`src/rtl/psc_trigger_packet_rx.sv`:
```
// ---------------------------------------------------------------------------
// psc_trigger_packet_rx
// Receive-side parser for the 10-byte PSC trigger/status frame. Decoded
// byte/K beats from the 8b10b link decoder are checked against the frame
// layout, and a one-cycle pulse is emitted for each frame outcome.
//
// Frame layout (index: content):
//   0: SOP (K)   1: 00   2: TYPE_TRIGGER/TYPE_STATUS   3..8: 00   9: EOP (K)
//
// Ports:
//   clk           block clock
//   rst_n         asynchronous active-low reset
//   rx_data       decoded byte from the link decoder
//   rx_is_k       1 = rx_data is a K character
//   rx_valid      beat qualifier
//   trigger_pulse one-cycle pulse per valid trigger frame
//   status_pulse  one-cycle pulse per valid status frame
//   frame_error   one-cycle pulse per aborted, malformed or timed-out frame
//   busy          high while inside a frame
//   trig_count    valid trigger frames (wraps)
//   status_count  valid status frames (wraps)
//   err_count     frame errors (saturates at 8'hFF)
//
// state    | meaning
// IDLE     | waiting for SOP; all other beats silently dropped
// PAYLOAD  | receiving bytes 1..8, checking each against the layout
// WAIT_EOP | expecting EOP at byte 9, then reporting the outcome
// ---------------------------------------------------------------------------
module psc_trigger_packet_rx #(
  parameter logic [7:0] SOP          = 8'h3C,
  parameter logic [7:0] EOP          = 8'hBC,
  parameter logic [7:0] TYPE_TRIGGER = 8'h70,
  parameter logic [7:0] TYPE_STATUS  = 8'h40,
  parameter int         TIMEOUT      = 32,
  parameter int         CNT_W        = 16
) (
  input  logic             clk,
  input  logic             rst_n,
  input  logic [7:0]       rx_data,
  input  logic             rx_is_k,
  input  logic             rx_valid,
  output logic             trigger_pulse,
  output logic             status_pulse,
  output logic             frame_error,
  output logic             busy,
  output logic [CNT_W-1:0] trig_count,
  output logic [CNT_W-1:0] status_count,
  output logic [7:0]       err_count
);

  localparam int TMO_W = $clog2(TIMEOUT + 1);
  localparam logic [TMO_W-1:0] TMO_LAST = TMO_W'(TIMEOUT - 1);

  typedef enum logic [1:0] {IDLE, PAYLOAD, WAIT_EOP} state_t;

  state_t           state_q;
  logic [3:0]       idx_q;
  logic [7:0]       type_q;
  logic             bad_q;
  logic [TMO_W-1:0] tmo_q;
  logic             trig_q, stat_q, err_q;
  logic [CNT_W-1:0] trig_cnt_q, stat_cnt_q;
  logic [7:0]       err_cnt_q;

  logic is_sop, is_eop, data_ok;
  logic ev_trig_d, ev_stat_d, ev_err_d;

  assign is_sop = rx_is_k && (rx_data == SOP);
  assign is_eop = rx_is_k && (rx_data == EOP);

  // Byte 2 carries the frame type; every other payload byte must be zero.
  assign data_ok = (idx_q == 4'd2) ? ((rx_data == TYPE_TRIGGER) || (rx_data == TYPE_STATUS))
                                   : (rx_data == 8'h00);

  // Frame outcome for the current edge; at most one event is ever set.
  always_comb begin
    ev_trig_d = 1'b0;
    ev_stat_d = 1'b0;
    ev_err_d  = 1'b0;
    if (state_q != IDLE) begin
      if (rx_valid) begin
        if (is_sop) begin
          ev_err_d = 1'b1;
        end else if (state_q == WAIT_EOP) begin
          if (is_eop && !bad_q) begin
            // bad_q is clear, so byte 2 was one of the two legal types
            if (type_q == TYPE_TRIGGER) ev_trig_d = 1'b1;
            else                        ev_stat_d = 1'b1;
          end else begin
            ev_err_d = 1'b1;
          end
        end else if (rx_is_k) begin
          ev_err_d = 1'b1;
        end
      end else if (tmo_q == TMO_LAST) begin
        ev_err_d = 1'b1;
      end
    end
  end

  always_ff @(posedge clk or negedge rst_n) begin
    if (!rst_n) begin
      state_q    <= IDLE;
      idx_q      <= '0;
      type_q     <= '0;
      bad_q      <= 1'b0;
      tmo_q      <= '0;
      trig_q     <= 1'b0;
      stat_q     <= 1'b0;
      err_q      <= 1'b0;
      trig_cnt_q <= '0;
      stat_cnt_q <= '0;
      err_cnt_q  <= '0;
    end else begin
      trig_q <= ev_trig_d;
      stat_q <= ev_stat_d;
      err_q  <= ev_err_d;
      if (ev_trig_d) trig_cnt_q <= trig_cnt_q + CNT_W'(1);
      if (ev_stat_d) stat_cnt_q <= stat_cnt_q + CNT_W'(1);
      if (ev_err_d && (err_cnt_q != 8'hFF)) err_cnt_q <= err_cnt_q + 8'd1;

      case (state_q)
        IDLE: begin
          tmo_q <= '0;
          if (rx_valid && is_sop) begin
            state_q <= PAYLOAD;
            idx_q   <= 4'd1;
            type_q  <= '0;
            bad_q   <= 1'b0;
          end
        end
        PAYLOAD, WAIT_EOP: begin
          if (rx_valid) begin
            tmo_q <= '0;
            if (is_sop) begin
              // old frame already flagged above; this SOP opens a new one
              state_q <= PAYLOAD;
              idx_q   <= 4'd1;
              type_q  <= '0;
              bad_q   <= 1'b0;
            end else if ((state_q == WAIT_EOP) || rx_is_k) begin
              state_q <= IDLE;
              idx_q   <= '0;
            end else begin
              if (idx_q == 4'd2) type_q <= rx_data;
              if (!data_ok)      bad_q  <= 1'b1;
              idx_q <= idx_q + 4'd1;
              if (idx_q == 4'd8) state_q <= WAIT_EOP;
            end
          end else if (tmo_q == TMO_LAST) begin
            state_q <= IDLE;
            idx_q   <= '0;
            tmo_q   <= '0;
          end else begin
            tmo_q <= tmo_q + TMO_W'(1);
          end
        end
        default: state_q <= IDLE;
      endcase
    end
  end

  assign trigger_pulse = trig_q;
  assign status_pulse  = stat_q;
  assign frame_error   = err_q;
  assign busy          = (state_q != IDLE);
  assign trig_count    = trig_cnt_q;
  assign status_count  = stat_cnt_q;
  assign err_count     = err_cnt_q;

endmodule

```
`config.mk`:
```
export PLATFORM = ihp-sg13g2
export DESIGN_NAME = psc_trigger_packet_rx
export DESIGN_NICKNAME = d
export VERILOG_FILES = /design/src/rtl/psc_trigger_packet_rx.sv
export SDC_FILE = /design/constraint.sdc
export NUM_CORES = 1
export LEC_CHECK = 0
export ABC_AREA = 0
export BUFFER_PORTS_ARGS = -buffer_cell sg13g2_buf_2
export CORE_UTILIZATION = 30
export DETAILED_ROUTE_END_ITERATION = 10
export PLACE_DENSITY_LB_ADDON = 0.25
export SYNTH_ARGS = -nofsm -noshare
export SYNTH_HDL_FRONTEND = slang
export SYNTH_SLANG_ARGS = --single-unit
```
`constraint.sdc`:
```
create_clock -name clk -period 1.95 [get_ports clk]
set_input_delay 0.2925 -clock clk [delete_from_list [all_inputs] [get_ports clk]]
set_output_delay 0.2925 -clock clk [all_outputs]
set_load 0.01 [all_outputs]
```
`ihp-sg13g2_excerpts/config.mk`:
```
# Some lines of ihp-sg13g2/config.mk
# A value set with ?= is a default, which the design's own settings replace.
export DONT_USE_CELLS += \
sg13g2_lgcp_1 \
sg13g2_sighold \
sg13g2_slgcp_1 \
sg13g2_dfrbp_2
export MIN_ROUTING_LAYER    ?= Metal2
export MAX_ROUTING_LAYER    ?= Metal5
```
`ihp-sg13g2_excerpts/tech.lef`:
```
# Some lines of ihp-sg13g2/lef/sg13g2_tech.lef
LAYER Metal2
  TYPE ROUTING ;
  DIRECTION VERTICAL ;
  PITCH 0.48 ;
  WIDTH 0.20 ;
END Metal2
LAYER Metal3
  TYPE ROUTING ;
  DIRECTION HORIZONTAL ;
  PITCH 0.42 ;
  WIDTH 0.20 ;
END Metal3
LAYER Metal4
  TYPE ROUTING ;
  DIRECTION VERTICAL ;
  PITCH 0.48 ;
  WIDTH 0.20 ;
END Metal4
LAYER Metal5
  TYPE ROUTING ;
  DIRECTION HORIZONTAL ;
  PITCH 0.42 ;
  WIDTH 0.20 ;
END Metal5
# Some lines of ihp-sg13g2/lef/sg13g2_stdcell.lef
SITE CoreSite
  CLASS CORE ;
  SIZE 0.48 BY 3.78 ;
END CoreSite
```
`ihp-sg13g2_excerpts/setRC.tcl`:
```
# Some lines of ihp-sg13g2/setRC.tcl
# kohm/um and pF/um, for estimates until the routed wires are extracted.
set_layer_rc -layer Metal2 -resistance 2.53519E-03 -capacitance 1.69121E-04
set_layer_rc -layer Metal3 -resistance 1.54329E-03 -capacitance 1.82832E-04
set_layer_rc -layer Metal4 -resistance 6.31424E-04 -capacitance 1.66454E-04
set_layer_rc -layer Metal5 -resistance 6.84051E-04 -capacitance 8.57431E-05
set_wire_rc -signal -resistance 2.07259E-03 -capacitance 1.73072E-04
set_wire_rc -clock -resistance 2.48603E-03 -capacitance 1.44812E-04
```
`ihp-sg13g2_excerpts/cells.lib`:
```
/* Parts of the Liberty data used for synthesis and timing (excerpt, values as in the source).
   Cells: for some kinds of gate, the type with the most instances after synthesis of the first run.
   It also covers part of the worst setup path after synthesis of the first run. Some of that path's
   arcs have their delay table, with only the index points near the path's slews and loads. Where
   several tables fit an arc's edges, the slowest sets its delay; tables that set no delay on this
   path are left out. The other tables are samples, cut to their first index points. Everything else
   is left out. */
/* ihp-sg13g2/lib/sg13g2_stdcell_typ_1p20V_25C.lib */
library (sg13g2_stdcell_typ_1p20V_25C) {
  delay_model : table_lookup;
  capacitive_load_unit (1,pf);
  leakage_power_unit : "1pW";
  time_unit : "1ns";
  voltage_unit : "1V";
  nom_temperature : 25;
  nom_voltage : 1.2;
  operating_conditions (sg13g2_stdcell_typ_1p20V_25C) {
    process : 1;
    temperature : 25;
    voltage : 1.2;
  }
  lu_table_template (TIMING_DELAY_7x7ds1) {
    variable_1 : input_net_transition;
    variable_2 : total_output_net_capacitance;
  }
  power_lut_template (passive_POWER_7x1ds1) {
    variable_1 : input_transition_time;
  }
  cell (sg13g2_and2_1) {
    area : 9.072;
    cell_leakage_power : 137.61;
    pin (X) {
      direction : "output";
      function : "(A*B)";
    }
    pin (A) {
      direction : "input";
      capacitance : 0.00254256;
    }
    pin (B) {
      direction : "input";
      capacitance : 0.00253612;
    }
  }
  cell (sg13g2_dfrbpq_1) {
    area : 48.9888;
    cell_leakage_power : 510.516;
    pin (Q) {
      direction : "output";
      function : "IQ";
    }
    pin (CLK) {
      direction : "input";
      capacitance : 0.00276968;
      internal_power () {
        rise_power (passive_POWER_7x1ds1) {
          index_1 ("0.0186, 0.0966");
          values ( \
            "0.0110468, 0.0106605" \
          );
        }
      }
    }
    pin (D) {
      direction : "input";
      capacitance : 0.00141962;
    }
    pin (RESET_B) {
      direction : "input";
      capacitance : 0.00508666;
    }
    ff (IQ,IQN) {
      clear : "RESET_B'";
      clocked_on : "CLK";
      next_state : "D";
    }
  }
  cell (sg13g2_nand4_1) {
    area : 10.8864;
    pin (Y) {
      direction : "output";
      function : "!(A*B*C*D)";
      timing () {
        related_pin : "A";
        timing_sense : negative_unate;
        timing_type : combinational;
        cell_fall (TIMING_DELAY_7x7ds1) {
          index_1 ("0.174, 0.3294");
          index_2 ("0.001, 0.0234");
          values ( \
            "0.101703, 0.302745", \
            "0.128065, 0.362824" \
          );
        }
      }
    }
    pin (A) {
      direction : "input";
      capacitance : 0.00287103;
    }
    pin (B) {
      direction : "input";
      capacitance : 0.00301034;
    }
    pin (C) {
      direction : "input";
      capacitance : 0.00302907;
    }
    pin (D) {
      direction : "input";
      capacitance : 0.00299934;
    }
  }
  cell (sg13g2_nor4_1) {
    area : 10.8864;
    pin (Y) {
      direction : "output";
      function : "!(A+B+C+D)";
      timing () {
        related_pin : "C";
        timing_sense : negative_unate;
        timing_type : combinational;
        cell_rise (TIMING_DELAY_7x7ds1) {
          index_1 ("0.174, 0.3294");
          index_2 ("0.001, 0.0234");
          values ( \
            "0.138547, 0.414868", \
            "0.163263, 0.464243" \
          );
        }
      }
    }
    pin (A) {
      direction : "input";
      capacitance : 0.00298675;
    }
    pin (B) {
      direction : "input";
      capacitance : 0.003003;
    }
    pin (C) {
      direction : "input";
      capacitance : 0.00297233;
    }
    pin (D) {
      direction : "input";
      capacitance : 0.00283259;
    }
  }
  cell (sg13g2_nor4_2) {
    area : 21.7728;
    pin (Y) {
      direction : "output";
      function : "!(A+B+C+D)";
      timing () {
        related_pin : "C";
        timing_sense : negative_unate;
        timing_type : combinational;
        cell_rise (TIMING_DELAY_7x7ds1) {
          index_1 ("0.0186, 0.0966, 0.174");
          index_2 ("0.001, 0.0468");
          values ( \
            "0.0914896, 0.366506", \
            "0.115165, 0.392629", \
            "0.13108, 0.416917" \
          );
        }
      }
    }
    pin (A) {
      direction : "input";
      capacitance : 0.00575888;
    }
    pin (B) {
      direction : "input";
      capacitance : 0.00571716;
    }
    pin (C) {
      direction : "input";
      capacitance : 0.00567206;
    }
    pin (D) {
      direction : "input";
      capacitance : 0.00553397;
    }
  }
  cell (sg13g2_or2_1) {
    area : 9.072;
    pin (X) {
      direction : "output";
      function : "(A+B)";
      timing () {
        related_pin : "A";
        timing_sense : positive_unate;
        timing_type : combinational;
        cell_fall (TIMING_DELAY_7x7ds1) {
          index_1 ("0.0186, 0.0966");
          index_2 ("0.001, 0.0234, 0.039");
          values ( \
            "0.0927283, 0.157376, 0.193404", \
            "0.122088, 0.187558, 0.223618" \
          );
        }
      }
    }
    pin (A) {
      direction : "input";
      capacitance : 0.00246875;
    }
    pin (B) {
      direction : "input";
      capacitance : 0.00229712;
    }
  }
  cell (sg13g2_xnor2_1) {
    area : 14.5152;
    cell_leakage_power : 194.767;
    pin (Y) {
      direction : "output";
      function : "!(A^B)";
    }
    pin (A) {
      direction : "input";
      capacitance : 0.00562179;
    }
    pin (B) {
      direction : "input";
      capacitance : 0.00508831;
    }
  }
  cell (sg13g2_xor2_1) {
    area : 14.5152;
    pin (X) {
      direction : "output";
      function : "(A^B)";
      timing () {
        related_pin : "B";
        timing_sense : positive_unate;
        timing_type : combinational;
        when : "!A";
        cell_rise (TIMING_DELAY_7x7ds1) {
          index_1 ("0.0966, 0.174, 0.3294");
          index_2 ("0.001, 0.0234, 0.039");
          values ( \
            "0.106176, 0.236836, 0.326459", \
            "0.127468, 0.258204, 0.347816", \
            "0.158904, 0.289961, 0.379787" \
          );
        }
      }
    }
    pin (A) {
      direction : "input";
      capacitance : 0.00574527;
    }
    pin (B) {
      direction : "input";
      capacitance : 0.00513561;
    }
  }
}
```
# Cells and area after synthesis of the first run, for the excerpt's cell types
[synth_cells_by_type]
columns = ["lib_cell", "n", "total_area_um2"]
rows = [
  ["dfrbpq_1", 64, 3135.3],
  ["xnor2_1", 29, 420.9],
  ["and2_1", 23, 208.7],
  ["xor2_1", 14, 203.2],
  ["nand4_1", 11, 119.8],
  ["nor4_1", 6, 65.3],
  ["nor4_2", 2, 43.5],
  ["or2_1", 2, 18.1],
  ["types not in the excerpt (20)", 136, 1331.7],
  ["total", 287, 5546.6],
]

# Worst setup path after synthesis of the first run, arc by arc
# OpenSTA, ideal clock, no wires.
[synth_path_start]
kind = "input port to flip-flop"
input_arrival_ns = 0.2925
[synth_path_arcs]
columns = ["lib_cell", "pins", "edge_in_out", "input_transition_ns", "fanout", "load_pF", "arc_delay_ns", "t_out_ns"]
rows = [
  ["or2_1", "A -> X", "fall -> fall", 0.0000, 2, 0.0081, 0.1060, 0.3985],
  ["nor4_2", "C -> Y", "fall -> rise", 0.0423, 10, 0.0272, 0.2564, 0.6550],
  ["nand4_1", "A -> Y", "rise -> fall", 0.2854, 7, 0.0198, 0.3091, 0.9641],
  ["nor4_1", "C -> Y", "fall -> rise", 0.2774, 1, 0.0052, 0.2101, 1.1742],
  ["xor2_1", "B -> X", "rise -> rise", 0.1763, 1, 0.0014, 0.1303, 1.3045],
]
[synth_path_end]
arrival_ns = 1.3045
t_required_ns = 1.8252
setup_slack_ns = 0.5207

==> run summary, run 1 <==
post-route cell area - 6500 um^2
Hold Violations, Final - 0
Clk Latency, worst-skew pair - 330 ps
max-slew violation count - 0
simple-gate share of the synthesized area - 22.3%
# rows - 35
pin count of the biggest net entering global routing - 17
r2r setup slk - 430 ps
drt total wl - 9560 um
first-pass GRT wire length - 15200 um
area delta synth->final - 17.2%
post-CTS sizing - 0
Global Route Usage Sum - 4.67%
# Taps - 0
core area - 17900 um^2
cts hold-fix bufs - 0
CTS buffer count - 17
Top-Level Pins - 56
total of max-cap violations - 0
Mapped Cells - 287
fill cell total of the finished layout - 1120
Power Density - 430 nW/um^2
Seq/Total Area, Yosys - 56.5%
Reg area - 3140 um^2
H-tree levels - 4
Setup CP Type - register to register
initial antenna violation count - 0
Critical Path Source - tmo_q[1]
Via density - 6.03
unrepaired setup endpoints after global routing - no
# nets final - 382
largest family of logic cells by synthesized area - simple AND/OR/NAND/NOR gates
CP Capture Type - register
Compound-Gate Fraction of Synth Area - 4.19%
residual DRC count - 0
pins over their fanout limit - 1
Hold Crit Start - rx_valid
Die ar. - 29200 um^2
Die W - 171 um
HPWL Detailed - 7420 um
CP startpoint kind - register
critical path data arrival time - 1730 ps
Root Buffer - buf_4
worst-path fanout max - 5
Ys Warns - 1
area taken by multi-input logic gates - 2280 um^2
crit path time final - 1520 ps
Die Y - 171 um
Syn Area/Cell - 19.3 um^2
DR WL/cell - 26.0 um
xor/xnor cell area share of the yosys netlist - 11.3%
worst slew pin tran - 539 ps
Req. time, crit path - 2160 ps
GRT overflow - 0
outcome - finished, violations left
TNS Setup - 0 ps
dpl cell area - 6110 um^2
r2r worst-path depth - 6
hold depth - 2
syn_nets - 299
worst-case hold path end point - tmo_q[1]
post-route ant nets - 0
Post-CTS Setup Inserts - 0
CTS tree - done
synthesized cell area - 5550 um^2
f_max - 0.656 GHz
mux contribution to synthesized area - 3.27%
ANT cells - 0
final worst clock skew - 3.47 ps
Critical R2R Launch - tmo_q[1]
Iteration-0 DRC Markers - 93
Port Buffers - 55
Sink Count - 64
Final Cycle Share - 78.2%
drt pass-1 iters - 4
relative slew slack - 78.5%
vias - 2220
failing checks - max-fanout violations
worst reg2reg path endpoint - err_count[3]
HP Class - primary input to register
final setup violation count - 0
CTS max path bufs - 2
IR drop worst, VDD - 0.0166 V
proportion of layout cells with a drive suffix above 1 - 20.1%
Starting Density - 31.0%
leakage - 749 nW
vias in the first global route - 2388
count of state elements after synthesis - 64
Placer Congestion - 0.488
Yosys cell types - 28
Clock Pin Slew Worst Setup and Hold Paths - 30 ps
[cell usage in the layout, fill, tap and decap left out]
master / instances
a221oi_1: 3
xor2_1: 14
buf_8: 16
dfrbpq_1: 64
xnor2_1: 29
a21oi_1: 9
and2_1: 23
nor3_1: 6
o21ai_1: 5
nor2b_1: 1
mux2_1: 10
and3_1: 5
nand2b_1: 3
a22oi_1: 1
or2_1: 2
nor2_1: 15
nor4_2: 2
and4_1: 9
buf_4: 1
nor4_1: 6
nand3b_1: 4
or4_1: 1
nand4_1: 11
or3_1: 2
buf_1: 18
nand3_1: 17
buf_2: 55
inv_1: 12
a21o_1: 4
nand2_1: 20
[power by group]
part | switching (mW) | internal, mW | total, mW
logic | 0.0327 | 0.0184 | 0.0512
clock network | 0.345 | 0.616 | 0.962
registers | 0.00461 | 1.77 | 1.78
[kinds of logic after synthesis]
family,after synthesis
compound gates,22
xor+xnor,43
buf+inv,21
flops,64
mux,10
simple gates,127
[Yosys cell counts]
cell type	count	area, um^2
nand3_1	17	154
and4_1	9	131
a21oi_1	9	81.6
mux2_1	10	181
nor4_2	2	43.5
or4_1	1	14.5
a221oi_1	3	43.5
a22oi_1	1	10.8
a21o_1	4	50.8
and2_1	23	209
nor4_1	6	65.3
or2_1	2	18.1
nand4_1	11	120
nor3_1	6	54.4
dfrbpq_1	64	3140
nor2b_1	1	9.07
xor2_1	14	203
nand2_1	20	145
nor2_1	15	109
nand3b_1	4	50.8
or3_1	2	25.4
buf_1	7	50.8
inv_1	12	65.3
and3_1	5	63.5
xnor2_1	29	421
buf_2	2	18.1
o21ai_1	5	45.4
nand2b_1	3	27.2
[metal layers]
layer | wire [um] | up-vias | track usage, %
Metal1 | - | 1213 | -
Metal2 | 4800 | 992 | 10.6
Metal3 | 4700 | 15 | 8.28
Metal4 | 57 | 0 | 0
Metal5 | 0 | - | 0
[flip-flops by register name, indices dropped and copies added, names as in the netlist]
register       count
state_q            2
type_q             8
status_pulse       1
status_count      16
tmo_q              6
frame_error        1
trig_count        16
bad_q              1
trigger_pulse      1
idx_q              4
err_count          8
[metrics by stage]
step	hold WS [ps]	worst slack, ps	cells	utilization (%)	power (mW)
3_5_place_dp	268	308	351	34.1	1.85
4_1_cts	156	374	368	36.3	2.82
2_1_floorplan	259	521	287	-	1.81
5_1_grt	154	244	368	36.3	2.88
3_3_place_gp	267	329	351	34.1	1.85
6_report	175	426	368	36.3	2.79
[worst max-delay path by stage]
stage,endpoint,depth (start not counted),slack [ps]
after global placement,status_count[15],7,330
final,err_count[3],6,430
after floorplan,trig_count[15],5,520
after detailed placement,status_count[14],7,310
after CTS,err_count[3],6,370
after global routing,err_count[3],6,240
[area by class of cell]
cell class	count	area share, %
repair buffers	73	9.69
multi-input cells	202	35.0
clock buffers	17	6.03
flip-flops and latches	64	48.2
inverters	12	1.01
[critical path, stage by stage, from the launching register on]
cell      delay [ps]
dfrbpq_1         210
and3_1           160
nand4_1          210
a221oi_1         400
buf_1            180
nand4_1          130
xnor2_1          120
Note: power is estimated with default switching activity, not from simulation.
==> run 2, diff against run 1 <==
Clock period 1.95 ns to 1.3 ns, I/O delays scaled along.
==> run 2 against run 1 <==
  * The flow still finishes with violations (max-fanout violations)
  * Combinational power grew 76%
  * Fmax increased by 19%
  * Clock power grew 52%
  * Register-to-register slack worse by 410 ps
  * Critical path depth is 1 higher
  * Via count increased by 8.6%
  * Sequential cell count unchanged
  * Final cell count is 14% higher
  * Clock-buffer cell count stayed put
  * Die area stayed put
  * Global-route usage increased by 0.19 points
  * Cell area is 7.5% higher
  * Critical endpoint is now err_count[7]
  * Largest power group unchanged
  * Highest routed layer is now Metal5
==> run summary, run 2 (same netlist as run 1, synthesis figures left out) <==
outcome - finished, violations left
failing checks - max-fanout violations
area delta synth->final - 25.9%
GRT overflow - 0 (unchanged)
Power Density - 604 nW/um^2 (+41%)
Iteration-0 DRC Markers - 104 (+12%)
f_max - 0.779 GHz (+19%)
# Taps - 0 (unchanged)
HPWL Detailed - 7740 um (+4.3%)
IR drop worst, VDD - 0.0136 V (-18%)
HP Class - primary input to asynchronous set/reset pin
Global Route Usage Sum - 4.86% (+0.19 points)
post-layout util - 39.0% (+2.7 points)
post-route ant nets - 0 (unchanged)
Via density - 5.75 (-4.6%)
core area - 17900 um^2 (unchanged)
most common cell after layout, fill and taps aside - buf_2
Starting Density - 31.0% (unchanged)
# nets final - 433 (+13%)
Port Buffers - 55 (unchanged)
r2r worst-path depth - 7 (+1)
most frequent cells in the layout - 64 x buf_2, 62 x dfrbpq_1, 55 x buf_1, 29 x xnor2_1, 23 x and2_1
Die Y - 171 um (unchanged)
r2r setup slk - 20 ps (-410 ps)
worst-path fanout max - 6 (+1)
Critical R2R Launch - tmo_q[1]
Req. time, crit path - 1500 ps (-660 ps)
residual DRC count - 0 (unchanged)
pin count of the biggest net entering global routing - 17 (unchanged)
Die ar. - 29200 um^2 (unchanged)
initial antenna violation count - 0 (unchanged)
Die W - 171 um (unchanged)
leakage - 718 nW (-4.1%)
CTS tree - done
worst slew pin tran - 251 ps (-288 ps)
Setup CP Type - register to register
drt total wl - 10200 um (+6.5%)
routed wl Metal4 - 80 um (+40%)
final setup violation count - 0 (unchanged)
top layer in use - Metal5
# rows - 35 (unchanged)
drt pass-1 iters - 4 (unchanged)
Root Buffer - buf_4
dpl cell area - 6450 um^2 (+5.6%)
cts hold-fix bufs - 0 (unchanged)
Hold Violations, Final - 0 (unchanged)
final worst clock skew - 2.53 ps (-0.934 ps)
proportion of layout cells with a drive suffix above 1 - 23.2% (+3.0 points)
Final Total Pwr - 4.22 mW (+51%)
Metal3 wire length - 4730 um (+0.55%)
DR WL/cell - 24.3 um (-6.5%)
H-tree levels - 4 (unchanged)
first-pass GRT wire length - 15900 um (+4.7%)
vias in the first global route - 2553 (+6.9%)
max-slew violation count - 0 (unchanged)
CTS max path bufs - 2 (unchanged)
worst reg2reg path endpoint - err_count[7]
vias - 2411 (+8.6%)
Final Cycle Share - 98.8% (+21 points)
pins over their fanout limit - 1 (unchanged)
total of max-cap violations - 0 (unchanged)
relative slew slack - 90.0% (+11 points)
Clock Pin Slew Worst Setup and Hold Paths - 30 ps (about the same)
Clk Latency, worst-skew pair - 320 ps (about the same)
crit path time final - 1280 ps (-240 ps)
Top-Level Pins - 56 (unchanged)
CP Capture Type - register
Sink Count - 64 (unchanged)
ANT cells - 0 (unchanged)
critical path data arrival time - 1480 ps (-250 ps)
CTS buffer count - 17 (unchanged)
Placer Congestion - 0.502 (+2.8%)
CP startpoint kind - register
unrepaired setup endpoints after global routing - yes
post-route cell area - 6990 um^2 (+7.5%)
WL Metal2 - 5350 um (+12%)
## run 2: changes by cell type in the layout (fill, tap and decap cells not counted)
cell and delta:
dfrbpq_2 +2, nand2_2 +1, nor4_1 -4, buf_2 +9
dfrbpq_1 -2, and4_2 +2, nand2_1 -1, and4_1 -2
nor4_2 +4, buf_1 +37, buf_4 +4, buf_8 +1
## run 2: stage by stage
stage          setup TNS (ps)  worst slack (ps)  hold WS (ps)  instances
6_report                    0              16.2           105        419
5_1_grt                  -356             -96.8           102        419
4_1_cts                     0              4.61           105        409
3_5_place_dp            -1490             -78.6           271        391
3_3_place_gp             -832             -60.5           268        391
2_1_floorplan           -16.8             -16.8           259        287
## run 2: worst max-delay path by stage
| stage | startpoint | end | slack (ps) | cells past startpoint |
|---|---|---|---|---|
| floorplan | rx_data[6] | trig_count[15] | -20 | 5 |
| global placement | rx_data[6] | err_count[5] | -60 | 9 |
| detailed placement | rx_data[6] | err_count[5] | -80 | 9 |
| CTS | type_q[7] | trig_count[15] | 5 | 6 |
| global route | tmo_q[0] | err_count[7] | -100 | 7 |
| finish | tmo_q[1] | err_count[7] | 20 | 7 |
## run 2: worst max-delay path: stages (launching register included)
cell,delay (ps)
dfrbpq_1,180
and3_1,130
nand4_1,160
a221oi_1,230
buf_4,170
nand3_1,120
buf_1,100
o21ai_1,70
## run 2: cell type report
type                       instances  area, um^2
sequential                        64        3140
clock buffer                      17         392
timing repair buffer             124        1060
inverter                          12        65.3
fill                            1126       10900
multi-input combinational        202        2330
## run 2: timing repair
item	CTS	global route
endpoints found under the setup margin	1	28
setup buffers	1	10
gates resized for setup	0	12
pin swaps	1	11
## run 2: power by group
group / internal, mW / total (mW) / switching, mW
Sequential: 2.66 / 2.67 / 0.00531
Combinational: 0.0369 / 0.0901 / 0.0532
Clock: 0.924 / 1.46 / 0.537
## run 2: per-layer routing
layer	vias to the layer above	global-route usage, %
Metal1	1311	-
Metal2	1075	11.4
Metal3	23	8.33
Metal4	2	0
Metal5	-	0
